### src/rtl/ifm_pkg.sv
// Shared types for the IFM feeder: element width, FSM states and the
// element tag that travels with each byte from SRAM to the shift buffer.
package ifm_pkg;

  localparam int IFM_DATA_W = 8;

  typedef enum logic [1:0] {
    ST_IDLE  = 2'd0,
    ST_ISSUE = 2'd1,
    ST_DRAIN = 2'd2,
    ST_DONE  = 2'd3
  } ifm_state_e;

  // One element plus the window/row tags computed when its read was issued.
  typedef struct packed {
    logic signed [IFM_DATA_W-1:0] data;
    logic                         win_valid;
    logic                         row_last;
  } ifm_tag_t;

  localparam ifm_tag_t IFM_TAG_ZERO = ifm_tag_t'({(IFM_DATA_W + 2){1'b0}});

  // Bundle raw SRAM data with the tags that were issued alongside its read.
  function automatic ifm_tag_t ifm_make_tag(input logic [IFM_DATA_W-1:0] data,
                                            input logic                  win,
                                            input logic                  last);
    ifm_tag_t t;
    t.data      = $signed(data);
    t.win_valid = win;
    t.row_last  = last;
    return t;
  endfunction

endpackage

### src/rtl/ifm_skid.sv
// One-entry skid register. Catches the element returning from SRAM in a
// cycle where the pipeline is frozen, and hands it back on the next free edge.
module ifm_skid
  import ifm_pkg::*;
(
  input  logic     clk,
  input  logic     rst_n,
  input  logic     capture,
  input  logic     drain,
  input  ifm_tag_t din,
  output logic     valid,
  output ifm_tag_t dout
);

  logic     valid_r;
  ifm_tag_t tag_r;

  // Park a returning element while frozen; empty out on the first unfrozen edge.
  always_ff @(posedge clk or negedge rst_n) begin
    if (!rst_n) begin
      valid_r <= 1'b0;
      tag_r   <= IFM_TAG_ZERO;
    end else if (capture) begin
      valid_r <= 1'b1;
      tag_r   <= din;
    end else if (drain) begin
      valid_r <= 1'b0;
    end
  end

  assign valid = valid_r;
  assign dout  = tag_r;

endmodule

### src/rtl/ifm_feeder.sv
// IFM feeder: walks one tile of the IFM SRAM in raster order, absorbs the
// one-cycle read latency and presents tagged bytes to the 4-entry shift
// buffer through a registered ifm_input/ifm_read pair. A shared stall
// freezes everything; an element returning during a freeze waits in the skid.
// DATA_W must match ifm_pkg::IFM_DATA_W, which sizes the element tag.
module ifm_feeder
  import ifm_pkg::*;
#(
  parameter int DATA_W     = IFM_DATA_W,
  parameter int IMG_W      = 16,
  parameter int IMG_H      = 16,
  parameter int ADDR_W     = 12,
  parameter int ROW_STRIDE = 16
) (
  input  logic                     clk,
  input  logic                     rst_n,
  input  logic                     stall,
  input  logic                     start,
  input  logic        [ADDR_W-1:0] base_addr,
  output logic                     sram_rd_en,
  output logic        [ADDR_W-1:0] sram_addr,
  input  logic        [DATA_W-1:0] sram_rdata,
  output logic signed [DATA_W-1:0] ifm_input,
  output logic                     ifm_read,
  output logic                     win_valid,
  output logic                     row_last,
  output logic                     busy,
  output logic                     done
);

  localparam int COL_W = $clog2(IMG_W);
  localparam int ROW_W = (IMG_H > 1) ? $clog2(IMG_H) : 1;

  localparam logic [COL_W-1:0]  COL_LAST = COL_W'(IMG_W - 1);
  localparam logic [COL_W-1:0]  COL_WIN  = COL_W'(3);
  localparam logic [ROW_W-1:0]  ROW_LAST = ROW_W'(IMG_H - 1);
  localparam logic [ADDR_W-1:0] STRIDE   = ADDR_W'(ROW_STRIDE);

  ifm_state_e        state_r;
  logic [COL_W-1:0]  col_r;
  logic [ROW_W-1:0]  row_r;
  logic [ADDR_W-1:0] addr_r;
  logic [ADDR_W-1:0] row_base_r;
  logic              busy_r;
  logic              done_r;

  logic              infl_r;
  logic              infl_win_r;
  logic              infl_last_r;

  logic              issue_s;
  logic              pending_s;
  ifm_tag_t          ret_tag_s;
  logic              skid_valid_s;
  ifm_tag_t          skid_tag_s;

  ifm_tag_t          out_tag_r;
  logic              out_read_r;

  // An unfrozen edge always moves a parked skid entry into the output
  // register, so a read issued in that same cycle returns to an empty skid
  // and the entry drains ahead of the new data.
  assign issue_s   = (state_r == ST_ISSUE) && !stall;
  assign pending_s = infl_r || skid_valid_s;
  assign ret_tag_s = ifm_make_tag(sram_rdata, infl_win_r, infl_last_r);

  // Tile sequencer: state, raster counters and the stride-accumulated address.
  always_ff @(posedge clk or negedge rst_n) begin
    if (!rst_n) begin
      state_r    <= ST_IDLE;
      col_r      <= {COL_W{1'b0}};
      row_r      <= {ROW_W{1'b0}};
      addr_r     <= {ADDR_W{1'b0}};
      row_base_r <= {ADDR_W{1'b0}};
      busy_r     <= 1'b0;
      done_r     <= 1'b0;
    end else begin
      case (state_r)
        ST_IDLE: begin
          if (start) begin
            state_r    <= ST_ISSUE;
            col_r      <= {COL_W{1'b0}};
            row_r      <= {ROW_W{1'b0}};
            addr_r     <= base_addr;
            row_base_r <= base_addr;
            busy_r     <= 1'b1;
          end
        end
        ST_ISSUE: begin
          if (issue_s) begin
            if (col_r == COL_LAST) begin
              col_r      <= {COL_W{1'b0}};
              row_base_r <= row_base_r + STRIDE;
              addr_r     <= row_base_r + STRIDE;
              if (row_r == ROW_LAST) begin
                state_r <= ST_DRAIN;
              end else begin
                row_r <= row_r + ROW_W'(1);
              end
            end else begin
              col_r  <= col_r + COL_W'(1);
              addr_r <= addr_r + ADDR_W'(1);
            end
          end
        end
        ST_DRAIN: begin
          if (!stall && !pending_s) begin
            state_r <= ST_DONE;
            done_r  <= 1'b1;
          end
        end
        ST_DONE: begin
          if (!stall) begin
            state_r <= ST_IDLE;
            done_r  <= 1'b0;
            busy_r  <= 1'b0;
          end
        end
        default: begin
          state_r <= ST_IDLE;
          busy_r  <= 1'b0;
          done_r  <= 1'b0;
        end
      endcase
    end
  end

  // Remember that a read is outstanding, with the tags of the column it came from.
  always_ff @(posedge clk or negedge rst_n) begin
    if (!rst_n) begin
      infl_r      <= 1'b0;
      infl_win_r  <= 1'b0;
      infl_last_r <= 1'b0;
    end else begin
      infl_r      <= issue_s;
      infl_win_r  <= issue_s && (col_r >= COL_WIN);
      infl_last_r <= issue_s && (col_r == COL_LAST);
    end
  end

  ifm_skid u_skid (
    .clk     (clk),
    .rst_n   (rst_n),
    .capture (stall && infl_r),
    .drain   (!stall),
    .din     (ret_tag_s),
    .valid   (skid_valid_s),
    .dout    (skid_tag_s)
  );

  // Output register: the skid entry goes first, then fresh return data; frozen while stalled.
  always_ff @(posedge clk or negedge rst_n) begin
    if (!rst_n) begin
      out_read_r <= 1'b0;
      out_tag_r  <= IFM_TAG_ZERO;
    end else if (!stall) begin
      if (skid_valid_s) begin
        out_read_r <= 1'b1;
        out_tag_r  <= skid_tag_s;
      end else if (infl_r) begin
        out_read_r <= 1'b1;
        out_tag_r  <= ret_tag_s;
      end else begin
        out_read_r <= 1'b0;
        out_tag_r  <= ifm_make_tag(out_tag_r.data, 1'b0, 1'b0);
      end
    end
  end

  assign sram_rd_en = issue_s;
  assign sram_addr  = addr_r;
  assign ifm_input  = out_tag_r.data;
  assign ifm_read   = out_read_r;
  assign win_valid  = out_tag_r.win_valid;
  assign row_last   = out_tag_r.row_last;
  assign busy       = busy_r;
  assign done       = done_r;

endmodule

### config.mk
export PLATFORM = ihp-sg13g2
export DESIGN_NAME = ifm_feeder
export DESIGN_NICKNAME = d
export VERILOG_FILES = /design/src/rtl/ifm_pkg.sv /design/src/rtl/ifm_skid.sv /design/src/rtl/ifm_feeder.sv
export SDC_FILE = /design/constraint.sdc
export NUM_CORES = 1
export LEC_CHECK = 0
export BUFFER_PORTS_ARGS = -buffer_cell sg13g2_buf_2
export CORE_ASPECT_RATIO = 0.75
export CORE_MARGIN = 20
export CORE_UTILIZATION = 30
export CTS_CLUSTER_SIZE = 6
export DETAILED_ROUTE_END_ITERATION = 7
export GPL_ROUTABILITY_DRIVEN = 0
export GPL_TIMING_DRIVEN = 1
export PLACE_DENSITY_LB_ADDON = 0.25
export SKIP_LAST_GASP = 1
export SYNTH_ARGS = -nofsm -noshare
export SYNTH_HDL_FRONTEND = slang
export SYNTH_SLANG_ARGS = --single-unit
### constraint.sdc
create_clock -name clk -period 1.5 [get_ports clk]
set_input_delay 0.15 -clock clk [delete_from_list [all_inputs] [get_ports clk]]
set_output_delay 0.15 -clock clk [all_outputs]
set_load 0.01 [all_outputs]
==> results.md, run 1 <==
- Chip height: 160 µm
- Initial antenna violation count: 0
- Clock latency at the later pin of the worst-skew pair: 0.29 ns
- Setup crit start: state_r[0]
- DPL Wire Length: 9720 µm
- Worst vdd ir: 0.00639 V
- Die span in x: 200 µm
- DR iter-0 viols: 137
- WP data required: 1.35 ns
- Post-synthesis cell area: 5760 µm²
- Num CTS Buffers: 17
- Via count: 2852
- Hold/Removal Path Class: in -> async
- H-Tree Depth: 4
- Post-synth net total: 374
- Worst path max stage delay: 0.22 ns
- Setup crit end kind: output port
- Critical R2R Capture: row_r[2]
- CTS clk-pin slew, worst paths: 0.03 ns
- Fill count: 1198
- Worst path buffer plus inverter count: 3
- Die ar.: 32000 µm²
- Overall Global Routing Usage: 0.0555
- Root buffer cell: buf_8
- Final Hold Viols: 0
- Gr ovfl total: 0
- Synth top cells by count: 61 x dfrbpq_1, 41 x o21ai_1, 33 x a21oi_1, 27 x a22oi_1, 27 x nor2_1
- Sequential fraction of the synthesis area: 0.519
- Sequential Area: 2990 µm²
- Diodes inserted: 0
- Area leader, netlist: dfrbpq_1
- Area Overhead vs Synth: 24.1%
- Distinct cells, synth: 29
- Crit path max-delay family: buffers and inverters
- Syn Area/Cell: 16.5 µm²
- Flop-to-flop setup slack: 0.26 ns
- Final setup viols: 0
- CP Max Fanout: 7
- Hold Slack: 0.0486 ns
- Final wirelength: 12600 µm
- RSZ-0062 raised after global routing: false
- Routed wire length per instance: 28.5 µm
- I/O pin count: 50
- Row cnt: 31
- Vias in the first global route: 2992
- Max-Cap Viols: 0
- Worst-Margin Slew: 0.386 ns
- Final setup TNS: 0 ns
- Tapcells inserted: 0
- Global-route wire length before repair: 20300 µm
- Flops & latches, synth: 61
- First-pass DRT Iterations: 4
- Kind of critical path: reg -> out
- Core Footprint: 18700 µm²
- Worst Skew: 0.00813 ns
- Synth Flop Type: dfrbpq_1
- Worst R2R Start: state_r[0]
- Critical path, cell by cell: buf_1 > nor2b_2 > nand2_2 > inv_2 > buf_2
- Post-synth top area share: 0.519
- Max Slew Vio Count: 0
- Clk sinks: 61
- Share of cells above drive strength 1: 0.169
- Final-stage net count: 467
- Pwr/cell area: 891 nW/µm²
- Detail Route Antenna Nets: 0
- Largest cells by area after synthesis: dfrbpq_1 52%, o21ai_1 6.5%, a21oi_1 5.2%
- Routed vias/inst: 6.42
- Starting density of the core: 0.308
- Max-fanout violation count: 1
- Failing checks: max-fanout violations
- Clock Path Buffers: 2
- Fmax: 0.739 GHz
- CTS tree: done
- Reg2Reg Depth: 5
- Crit path arrival time: 1.20 ns
- Leak Pwr: 0.767 µW
- Slowest cell on crit path: dfrbpq_1
- Port Buffers: 49
- # DRC: 0
- Slew HR: 0.846
- Crit start category: flop
- Ys Warns: 1
- Largest net degree at the start of global routing: 17
- Fin crit share: 0.902
- Minimum clock period: 1.35 ns
- Cells after synthesis: 350
- Count leader, synth: dfrbpq_1
- Area of the multi-input gates: 2530 µm²
- Status: complete, but fails checks
-- kinds of logic after synthesis --
family / synth area share
muxes: 0.0504
xor gates and xnor gates: 0.0176
buffers and inverters: 0.0431
AOI/OAI and AO/OA: 0.186
DFF: 0.519
and+or+nand+nor: 0.185
-- per-layer routing --
metal,GRT usage,wire length [µm]
Metal2,0.134,6690
Metal3,0.0916,5760
Metal4,0.000412,190
Metal5,0,0
-- layout by cell type, fill, tap and decap left out, types with 3 or more instances in the layout --
cell      netlist  final
mux2_1         16     16
o21ai_1        41     41
xnor2_1         4      4
buf_1          13     40
and2_1         17     17
nor2b_1         4      3
nand2b_1        3      3
nand3_1        18     18
a22oi_1        27     27
xor2_1          3      3
nor2_1         27     27
and4_1          4      4
a21o_1          6      6
dfrbpq_1       61     61
nor3_1          7      7
nand4_1         9      9
buf_2           3     52
nand2_1        25     24
inv_1          18     20
a21oi_1        33     33
buf_16          0     16
-- through the flow --
| stage | setup WS (ns) | cells | cell area [µm²] | util | power, µW |
|---|---|---|---|---|---|
| after global routing | 0.0354 | 444 | 7150 | 0.382 | 6660 |
| final | 0.147 | 444 | 7150 | 0.382 | 6370 |
| after floorplan | 0.367 | 350 | 5760 | - | 3700 |
| after detailed placement | 0.251 | 424 | 6370 | 0.340 | 4160 |
| after global placement | 0.270 | 424 | 6370 | 0.340 | 4160 |
| after CTS | 0.00638 | 444 | 7140 | 0.381 | 6400 |
-- registers in the layout, summed over array words and instances (netlist names) --
name / flops
infl_last_r: 1
infl_win_r: 1
ifm_input: 8
sram_addr: 12
state_r: 2
infl_r: 1
u_skid.dout: 10
busy: 1
col_r: 4
row_base_r: 12
win_valid: 1
done: 1
u_skid.valid: 1
row_r: 4
ifm_read: 1
row_last: 1
-- what timing repair did --
action | CTS | global route
setup buffers | 0 | 0
hold endpoints to repair | 0 | 0
pin swaps | 0 | 0
gates resized for setup | 1 | 2
endpoints found under the setup margin | 1 | 1
hold buffers | 0 | 0
-- power breakdown --
group	switching [µW]	total, µW	internal (µW)
logic	614	1140	526
clock network	624	2220	1600
registers	273	3010	2730
total	1510	6370	4860
-- final cells by class --
class | count | share of cell area
flip-flops and latches | 61 | 0.418
multi-input cells | 253 | 0.354
repair buffers | 92 | 0.107
clock buffers | 17 | 0.105
inverters | 18 | 0.0140
clock inverters | 3 | 0.00228
-- how the worst max path moves through the flow --
stage	end	slack, ns	depth (start not counted)
6_report	sram_rd_en	0.15	5
4_1_cts	sram_rd_en	0.006	5
3_3_place_gp	sram_rd_en	0.27	5
2_1_floorplan	row_r[2]	0.37	5
5_1_grt	sram_rd_en	0.04	5
3_5_place_dp	sram_addr[4]	0.25	6
Note: power is estimated with default switching activity, not from simulation.
==> inputs of run 2 (changes only) <==
--- a/config.mk
+++ b/config.mk
@@ -17,4 +17,5 @@
 export SKIP_LAST_GASP = 1
 export SYNTH_ARGS = -nofsm -noshare
 export SYNTH_HDL_FRONTEND = slang
+export SYNTH_HIERARCHICAL = 1
 export SYNTH_SLANG_ARGS = --single-unit
==> constraint.sdc (replaced) <==
create_clock -name clk -period 1.5 [get_ports clk]
set_input_delay 0.15 -clock clk [delete_from_list [all_inputs] [get_ports clk]]
set_output_delay 0.15 -clock clk [all_outputs]
set_load 0.1 [all_outputs]
==> results.md, run 2 <==
- Status: complete, but fails checks
- Failing checks: max-fanout violations
- Chip height: 161 µm (+0.63%)
- Clock Path Buffers: 2 (unchanged)
- Setup crit start: sram_addr[0]
- Worst-Margin Slew: 0.422 ns (+0.0360 ns)
- Slowest cell on crit path: nand4_1
- CTS clk-pin slew, worst paths: 0.03 ns (about the same)
- Worst Skew: 0.00576 ns (-0.00237 ns)
- Port Buffers: 49 (unchanged)
- Post-route insts no fill: 437 (-1.6%)
- Worst vdd ir: 0.0145 V (+130%)
- Hold depth: 2
- Routed wire length per instance: 27.5 µm (-3.3%)
- Pwr/cell area: 948 nW/µm² (+6.3%)
- Hold/Removal Path Class: in -> reg
- Final-stage net count: 460 (-1.5%)
- Largest cells by area after synthesis: dfrbpq_1 51%, o21ai_1 5.4%, a21oi_1 5.0%
- Final wirelength: 12000 µm (-4.8%)
- Core Footprint: 18800 µm² (+0.60%)
- Clk sinks: 61 (unchanged)
- Routed vias/inst: 6.36 (-1.0%)
- Reg2Reg Depth: 5 (unchanged)
- DPL Wire Length: 9130 µm (-6.1%)
- Die span in x: 201 µm (+0.68%)
- Max-Cap Viols: 0 (unchanged)
- Detail Route Antenna Nets: 0 (unchanged)
- Overall Global Routing Usage: 0.0519 (-0.00360)
- Die ar.: 32400 µm² (+1.3%)
- Count leader, synth: dfrbpq_1
- Largest net degree at the start of global routing: 17 (unchanged)
- Synth top cells by count: 61 x dfrbpq_1, 35 x o21ai_1, 32 x a21oi_1, 30 x nor2_1
- Diodes inserted: 0 (unchanged)
- Synth Flop Type: dfrbpq_1
- WP data required: 1.65 ns (+0.30 ns)
- Most frequent cells in the layout: 61 x dfrbpq_1, 50 x buf_2, 36 x buf_1, 35 x o21ai_1, 32 x a21oi_1
- Worst path max stage delay: 0.31 ns (+0.09 ns)
- Hold_buf cts: 0 (unchanged)
- Syn Area/Cell: 16.8 µm² (+2.0%)
- Post-synth top area share: 0.510 (-0.00868)
- Kind of critical path: reg -> reg
- Crit start category: flop
- Slew HR: 0.832 (-0.0143)
- Distinct cells, synth: 33 (+14%)
- Power Total: 6770 µW (+6.3%)
- Worst R2R Start: sram_addr[0]
- Global-route wire length before repair: 19200 µm (-5.6%)
- Area Overhead vs Synth: 21.9%
- Sequential fraction of the synthesis area: 0.510 (-0.00868)
- Crit path arrival time: 1.51 ns (+0.31 ns)
- Final setup viols: 0 (unchanged)
- Share of cells above drive strength 1: 0.176 (+0.00728)
- Fill count: 1197 (-0.083%)
- Via count: 2778 (-2.6%)
- DR iter-0 viols: 133 (-2.9%)
- Hold_sp: sram_rdata[3]
- Minimum clock period: 1.36 ns (+0.0113 ns)
- Starting density of the core: 0.311 (+0.00336)
- Fmax: 0.733 GHz (-0.83%)
- Post-synthesis cell area: 5860 µm² (+1.7%)
- Sequential Area: 2990 µm² (unchanged)
- Post-synth net total: 373 (-0.27%)
- Num CTS Buffers: 17 (unchanged)
- Initial antenna violation count: 0 (unchanged)
- Postcts setup bufs: 0 (unchanged)
- Vias in the first global route: 2882 (-3.7%)
- Leak Pwr: 0.775 µW (+0.99%)
- I/O pin count: 50 (unchanged)
- Max Slew Vio Count: 0 (unchanged)
- CP Max Fanout: 7 (unchanged)
- Placed insts: 417 (-1.7%)
- Row cnt: 31 (unchanged)
- Tapcells inserted: 0 (unchanged)
- H-Tree Depth: 4 (unchanged)
- Final setup TNS: 0 ns (unchanged)
- Critical path, cell by cell: and4_1 > nand4_1 > nor3_1 > nor4_1 > nor4_2
- Flops & latches, synth: 61 (unchanged)
- Ys Warns: 4 (+3)
- Cells after synthesis: 349 (-0.29%)
- Final Hold Viols: 0 (unchanged)
- RSZ-0062 raised after global routing: false
- Most common cell after layout, fill and taps aside: dfrbpq_1
- Root buffer cell: buf_8
- Area leader, netlist: dfrbpq_1
- First-pass DRT Iterations: 4 (unchanged)
- Fin crit share: 0.909 (+0.00753)
- Area of the multi-input gates: 2520 µm² (-0.43%)
- Setup crit end kind: flop
- Clock latency at the later pin of the worst-skew pair: 0.29 ns (about the same)
- Max-fanout violation count: 1 (unchanged)
- CTS tree: done
- Gr ovfl total: 0 (unchanged)
- # DRC: 0 (unchanged)
[run 2: critical path: cells and delay by family (launching register included)]
kind | cells | cell delay, ns
AND/OR/NAND/NOR | 5 | 0.97
flip-flops | 1 | 0.26
[run 2: stage by stage]
stage | cell area (µm²) | setup WS [ns] | hold slack (ns) | utilization
finish | 7140 | 0.136 | 0.0604 | 0.379
global route | 7140 | 0.0222 | 0.0377 | 0.379
CTS | 7130 | 0.0570 | 0.0382 | 0.378
detailed placement | 6360 | 0.162 | 0.283 | 0.338
global placement | 6360 | 0.184 | 0.291 | 0.338
floorplan | 5860 | 0.000413 | 0.247 | -
[run 2: area by class of cell]
| type | instances | share of cell area |
|---|---|---|
| clock buffers | 17 | 0.105 |
| clock inverters | 3 | 0.00229 |
| inverters | 21 | 0.0160 |
| multi-input cells | 247 | 0.353 |
| flip-flops and latches | 61 | 0.418 |
| repair buffers | 88 | 0.105 |
[run 2: repair_timing]
action	CTS	global route
endpoints found under the setup margin	0	1
endpoints found under the hold margin	0	0
resized for setup	0	2
[run 2: logic make-up after synthesis]
logic type,synth area share
AOI/OAI and AO/OA,0.177
xor gates and xnor gates,0.0223
buffers and inverters,0.0598
DFF,0.510
muxes,0.0530
and+or+nand+nor,0.178
[run 2: where the power goes]
part / internal, µW / switching, µW
Combinational: 434 / 1110
Clock: 1600 / 608
Sequential: 2740 / 280
Total: 4780 / 1990
[run 2: worst paths after layout]
check	to	slack, ns
min in group asynchronous	infl_r	0.14
worst max register to register	sram_addr[11]	0.14
worst min register to register	done	0.29
worst min-delay path	u_skid/dout[5]	0.06
worst max-delay path	sram_addr[11]	0.14
max in group asynchronous	row_r[2]	0.91
[run 2: routing by layer]
metal | vias to the layer above | wire length, µm | track usage
Metal1 | 1457 | - | -
Metal2 | 1276 | 6250 | 0.122
Metal3 | 45 | 5630 | 0.0885
Metal4 | 0 | 154 | 0
Metal5 | - | 0 | 0
==> inputs of run 3 (changes only) <==
--- a/config.mk
+++ b/config.mk
@@ -7,7 +7,7 @@
 export LEC_CHECK = 0
 export BUFFER_PORTS_ARGS = -buffer_cell sg13g2_buf_2
 export CORE_ASPECT_RATIO = 0.75
-export CORE_MARGIN = 20
+export CORE_MARGIN = 22
 export CORE_UTILIZATION = 30
 export CTS_CLUSTER_SIZE = 6
 export DETAILED_ROUTE_END_ITERATION = 7
@@ -15,6 +15,7 @@
 export GPL_TIMING_DRIVEN = 1
 export PLACE_DENSITY_LB_ADDON = 0.25
 export SKIP_LAST_GASP = 1
+export SLEW_MARGIN = 10
 export SYNTH_ARGS = -nofsm -noshare
 export SYNTH_HDL_FRONTEND = slang
 export SYNTH_HIERARCHICAL = 1
==> results.md, run 3 (synthesis results as in run 2) <==
- WHS Endpoint: u_skid/dout[6]
- GRT busiest layer: Metal2
- WP data required: 1.66 ns (about the same)
- Final-stage net count: 463 (+0.65%)
- I/O pin count: 50 (unchanged)
- P_int: 4780 µW (about the same)
- Num CTS Buffers: 17 (unchanged)
- Minimum clock period: 1.33 ns (-0.0391 ns)
- Worst R2R Start: sram_addr[0]
- Final Hold Viols: 0 (unchanged)
- CTS tree: done
- Status: complete, but fails checks
- Port Buffers: 49 (unchanged)
- Most common cell after layout, fill and taps aside: dfrbpq_1
- # DRC: 0 (unchanged)
- DPL Wire Length: 9290 µm (+1.8%)
- Placed insts: 420 (+0.72%)
- Detail Route Antenna Nets: 0 (unchanged)
- Root buffer cell: buf_8
- Row cnt: 31 (unchanged)
- Share of cells above drive strength 1: 0.173 (-0.00347)
- Final setup viols: 0 (unchanged)
- Hold depth: 2 (unchanged)
- Overall Global Routing Usage: 0.0509 (-0.00105)
- Worst vdd ir: 0.00884 V (-39%)
- Most frequent cells in the layout: 61 x dfrbpq_1, 50 x buf_2, 40 x buf_1, 35 x o21ai_1, 32 x a21oi_1
- CP Max Fanout: 7 (unchanged)
- Global-route wire length before repair: 19300 µm (+0.72%)
- Hold_sp: sram_rdata[4]
- Failing checks: max-fanout violations
- Final wirelength: 12200 µm (+1.2%)
- Slew HR: 0.844 (+0.0124)
- CTS clk-pin slew, worst paths: 0.03 ns (about the same)
- Reg2Reg Depth: 5 (unchanged)
- Area Overhead vs Synth: 22.1%
- Hold_buf cts: 0 (unchanged)
- Switching fraction of total power: 0.295 (+0.000796)
- RSZ-0062 raised after global routing: false
- Via count: 2790 (+0.43%)
- Routed vias/inst: 6.34 (-0.25%)
- First-pass DRT Iterations: 4 (unchanged)
- Die ar.: 33900 µm² (+4.5%)
- Crit start category: flop
- Clk sinks: 61 (unchanged)
- Final setup TNS: 0 ns (unchanged)
- Psw: 2000 µW (+0.46%)
- Post-CTS sizing: 0 (unchanged)
- Metal3 GRT Util: 0.0803 (-0.00816)
- Routed wire length per instance: 27.7 µm (+0.51%)
- Setup crit end kind: flop
- Sequential power share: 0.446 (about the same)
- Max Slew Vio Count: 0 (unchanged)
- Clock Power Share: 0.327 (about the same)
- Global Route Metal4 Usage: 0 (unchanged)
- Clock Path Buffers: 2 (unchanged)
- Critical R2R Capture: sram_addr[11]
- Die span in x: 205 µm (+2.0%)
- Starting density of the core: 0.310 (-0.000926)
- Hold Slack: 0.0578 ns (-0.00263 ns)
- Fmax: 0.755 GHz (+3.0%)
- Flop-to-flop setup slack: 0.17 ns (+0.04 ns)
- DR iter-0 viols: 107 (-20%)
- Initial antenna violation count: 0 (unchanged)
- Postcts setup bufs: 0 (unchanged)
- Diodes inserted: 0 (unchanged)
- Gr ovfl total: 0 (unchanged)
- Core Footprint: 18900 µm² (+0.30%)
- Worst-Margin Slew: 0.391 ns (-0.0311 ns)
- Combinational share of power: 0.228 (about the same)
- Max-Cap Viols: 0 (unchanged)
- Vias in the first global route: 2899 (+0.59%)
- Crit path arrival time: 1.49 ns (-0.02 ns)
- Chip height: 165 µm (+2.5%)
- Post-route insts no fill: 440 (+0.69%)
- Kind of critical path: reg -> reg
- Tapcells inserted: 0 (unchanged)
- Clock latency at the later pin of the worst-skew pair: 0.29 ns (about the same)
- Pwr/cell area: 948 nW/µm² (about the same)
- Fin crit share: 0.883 (-0.0261)
- H-Tree Depth: 4 (unchanged)
- Hold/Removal Path Class: in -> reg
- Largest net degree at the start of global routing: 17 (unchanged)
- Leak Pwr: 0.778 µW (+0.42%)
- Metal2 usage: 0.129 (+0.00708)
- Worst Skew: 0.00567 ns (-0.0000881 ns)
- Max-fanout violation count: 1 (unchanged)
run 3: worst max-delay path, cell delays in order, from the launching register on:
cell	delay (ns)
dfrbpq_1	0.25
and4_1	0.25
nand4_1	0.31
nor3_1	0.18
nor4_1	0.09
nor4_2	0.13
run 3: routing by layer:
| layer | vias up | wire length, µm |
|---|---|---|
| Metal1 | 1464 | - |
| Metal2 | 1285 | 6530 |
| Metal3 | 41 | 5450 |
| Metal4 | 0 | 201 |
| Metal5 | - | 0 |
run 3: worst max-delay path by stage:
| stage | start | to | slack, ns | depth (start not counted) |
|---|---|---|---|---|
| after floorplan | sram_addr[1] | sram_addr[11] | 0.0004 | 6 |
| after global placement | sram_addr[1] | sram_addr[11] | 0.20 | 5 |
| final | sram_addr[0] | sram_addr[11] | 0.17 | 5 |
| after detailed placement | sram_addr[0] | sram_addr[11] | 0.16 | 5 |
| after global routing | sram_addr[1] | sram_addr[10] | 0.07 | 5 |
| after CTS | sram_addr[1] | sram_addr[11] | 0.15 | 5 |
run 3: stage by stage:
step | power [µW] | utilization | area [µm²] | setup slack [ns]
5_1_grt | 7050 | 0.379 | 7160 | 0.0675
3_3_place_gp | 4580 | 0.338 | 6390 | 0.198
6_report | 6780 | 0.379 | 7160 | 0.175
2_1_floorplan | 4210 | - | 5860 | 0.000413
3_5_place_dp | 4600 | 0.338 | 6390 | 0.162
4_1_cts | 6830 | 0.379 | 7160 | 0.155
run 3: power by group through the flow:
stage / logic, µW / registers [µW] / clock network (µW)
3_3_place_gp: 1550 / 3030 / 0
6_report: 1540 / 3020 / 2220
5_1_grt: 1660 / 3070 / 2310
2_1_floorplan: 539 / 3670 / 0
4_1_cts: 1560 / 3030 / 2240
3_5_place_dp: 1560 / 3040 / 0
run 3: layout make-up:
class                   instances  area, µm²
repair buffers                 91        767
clock inverters                 3       16.3
inverters                      21        114
multi-input cells             247       2520
clock buffers                  17        749
fillers                      1199      11700
flip-flops and latches         61       2990
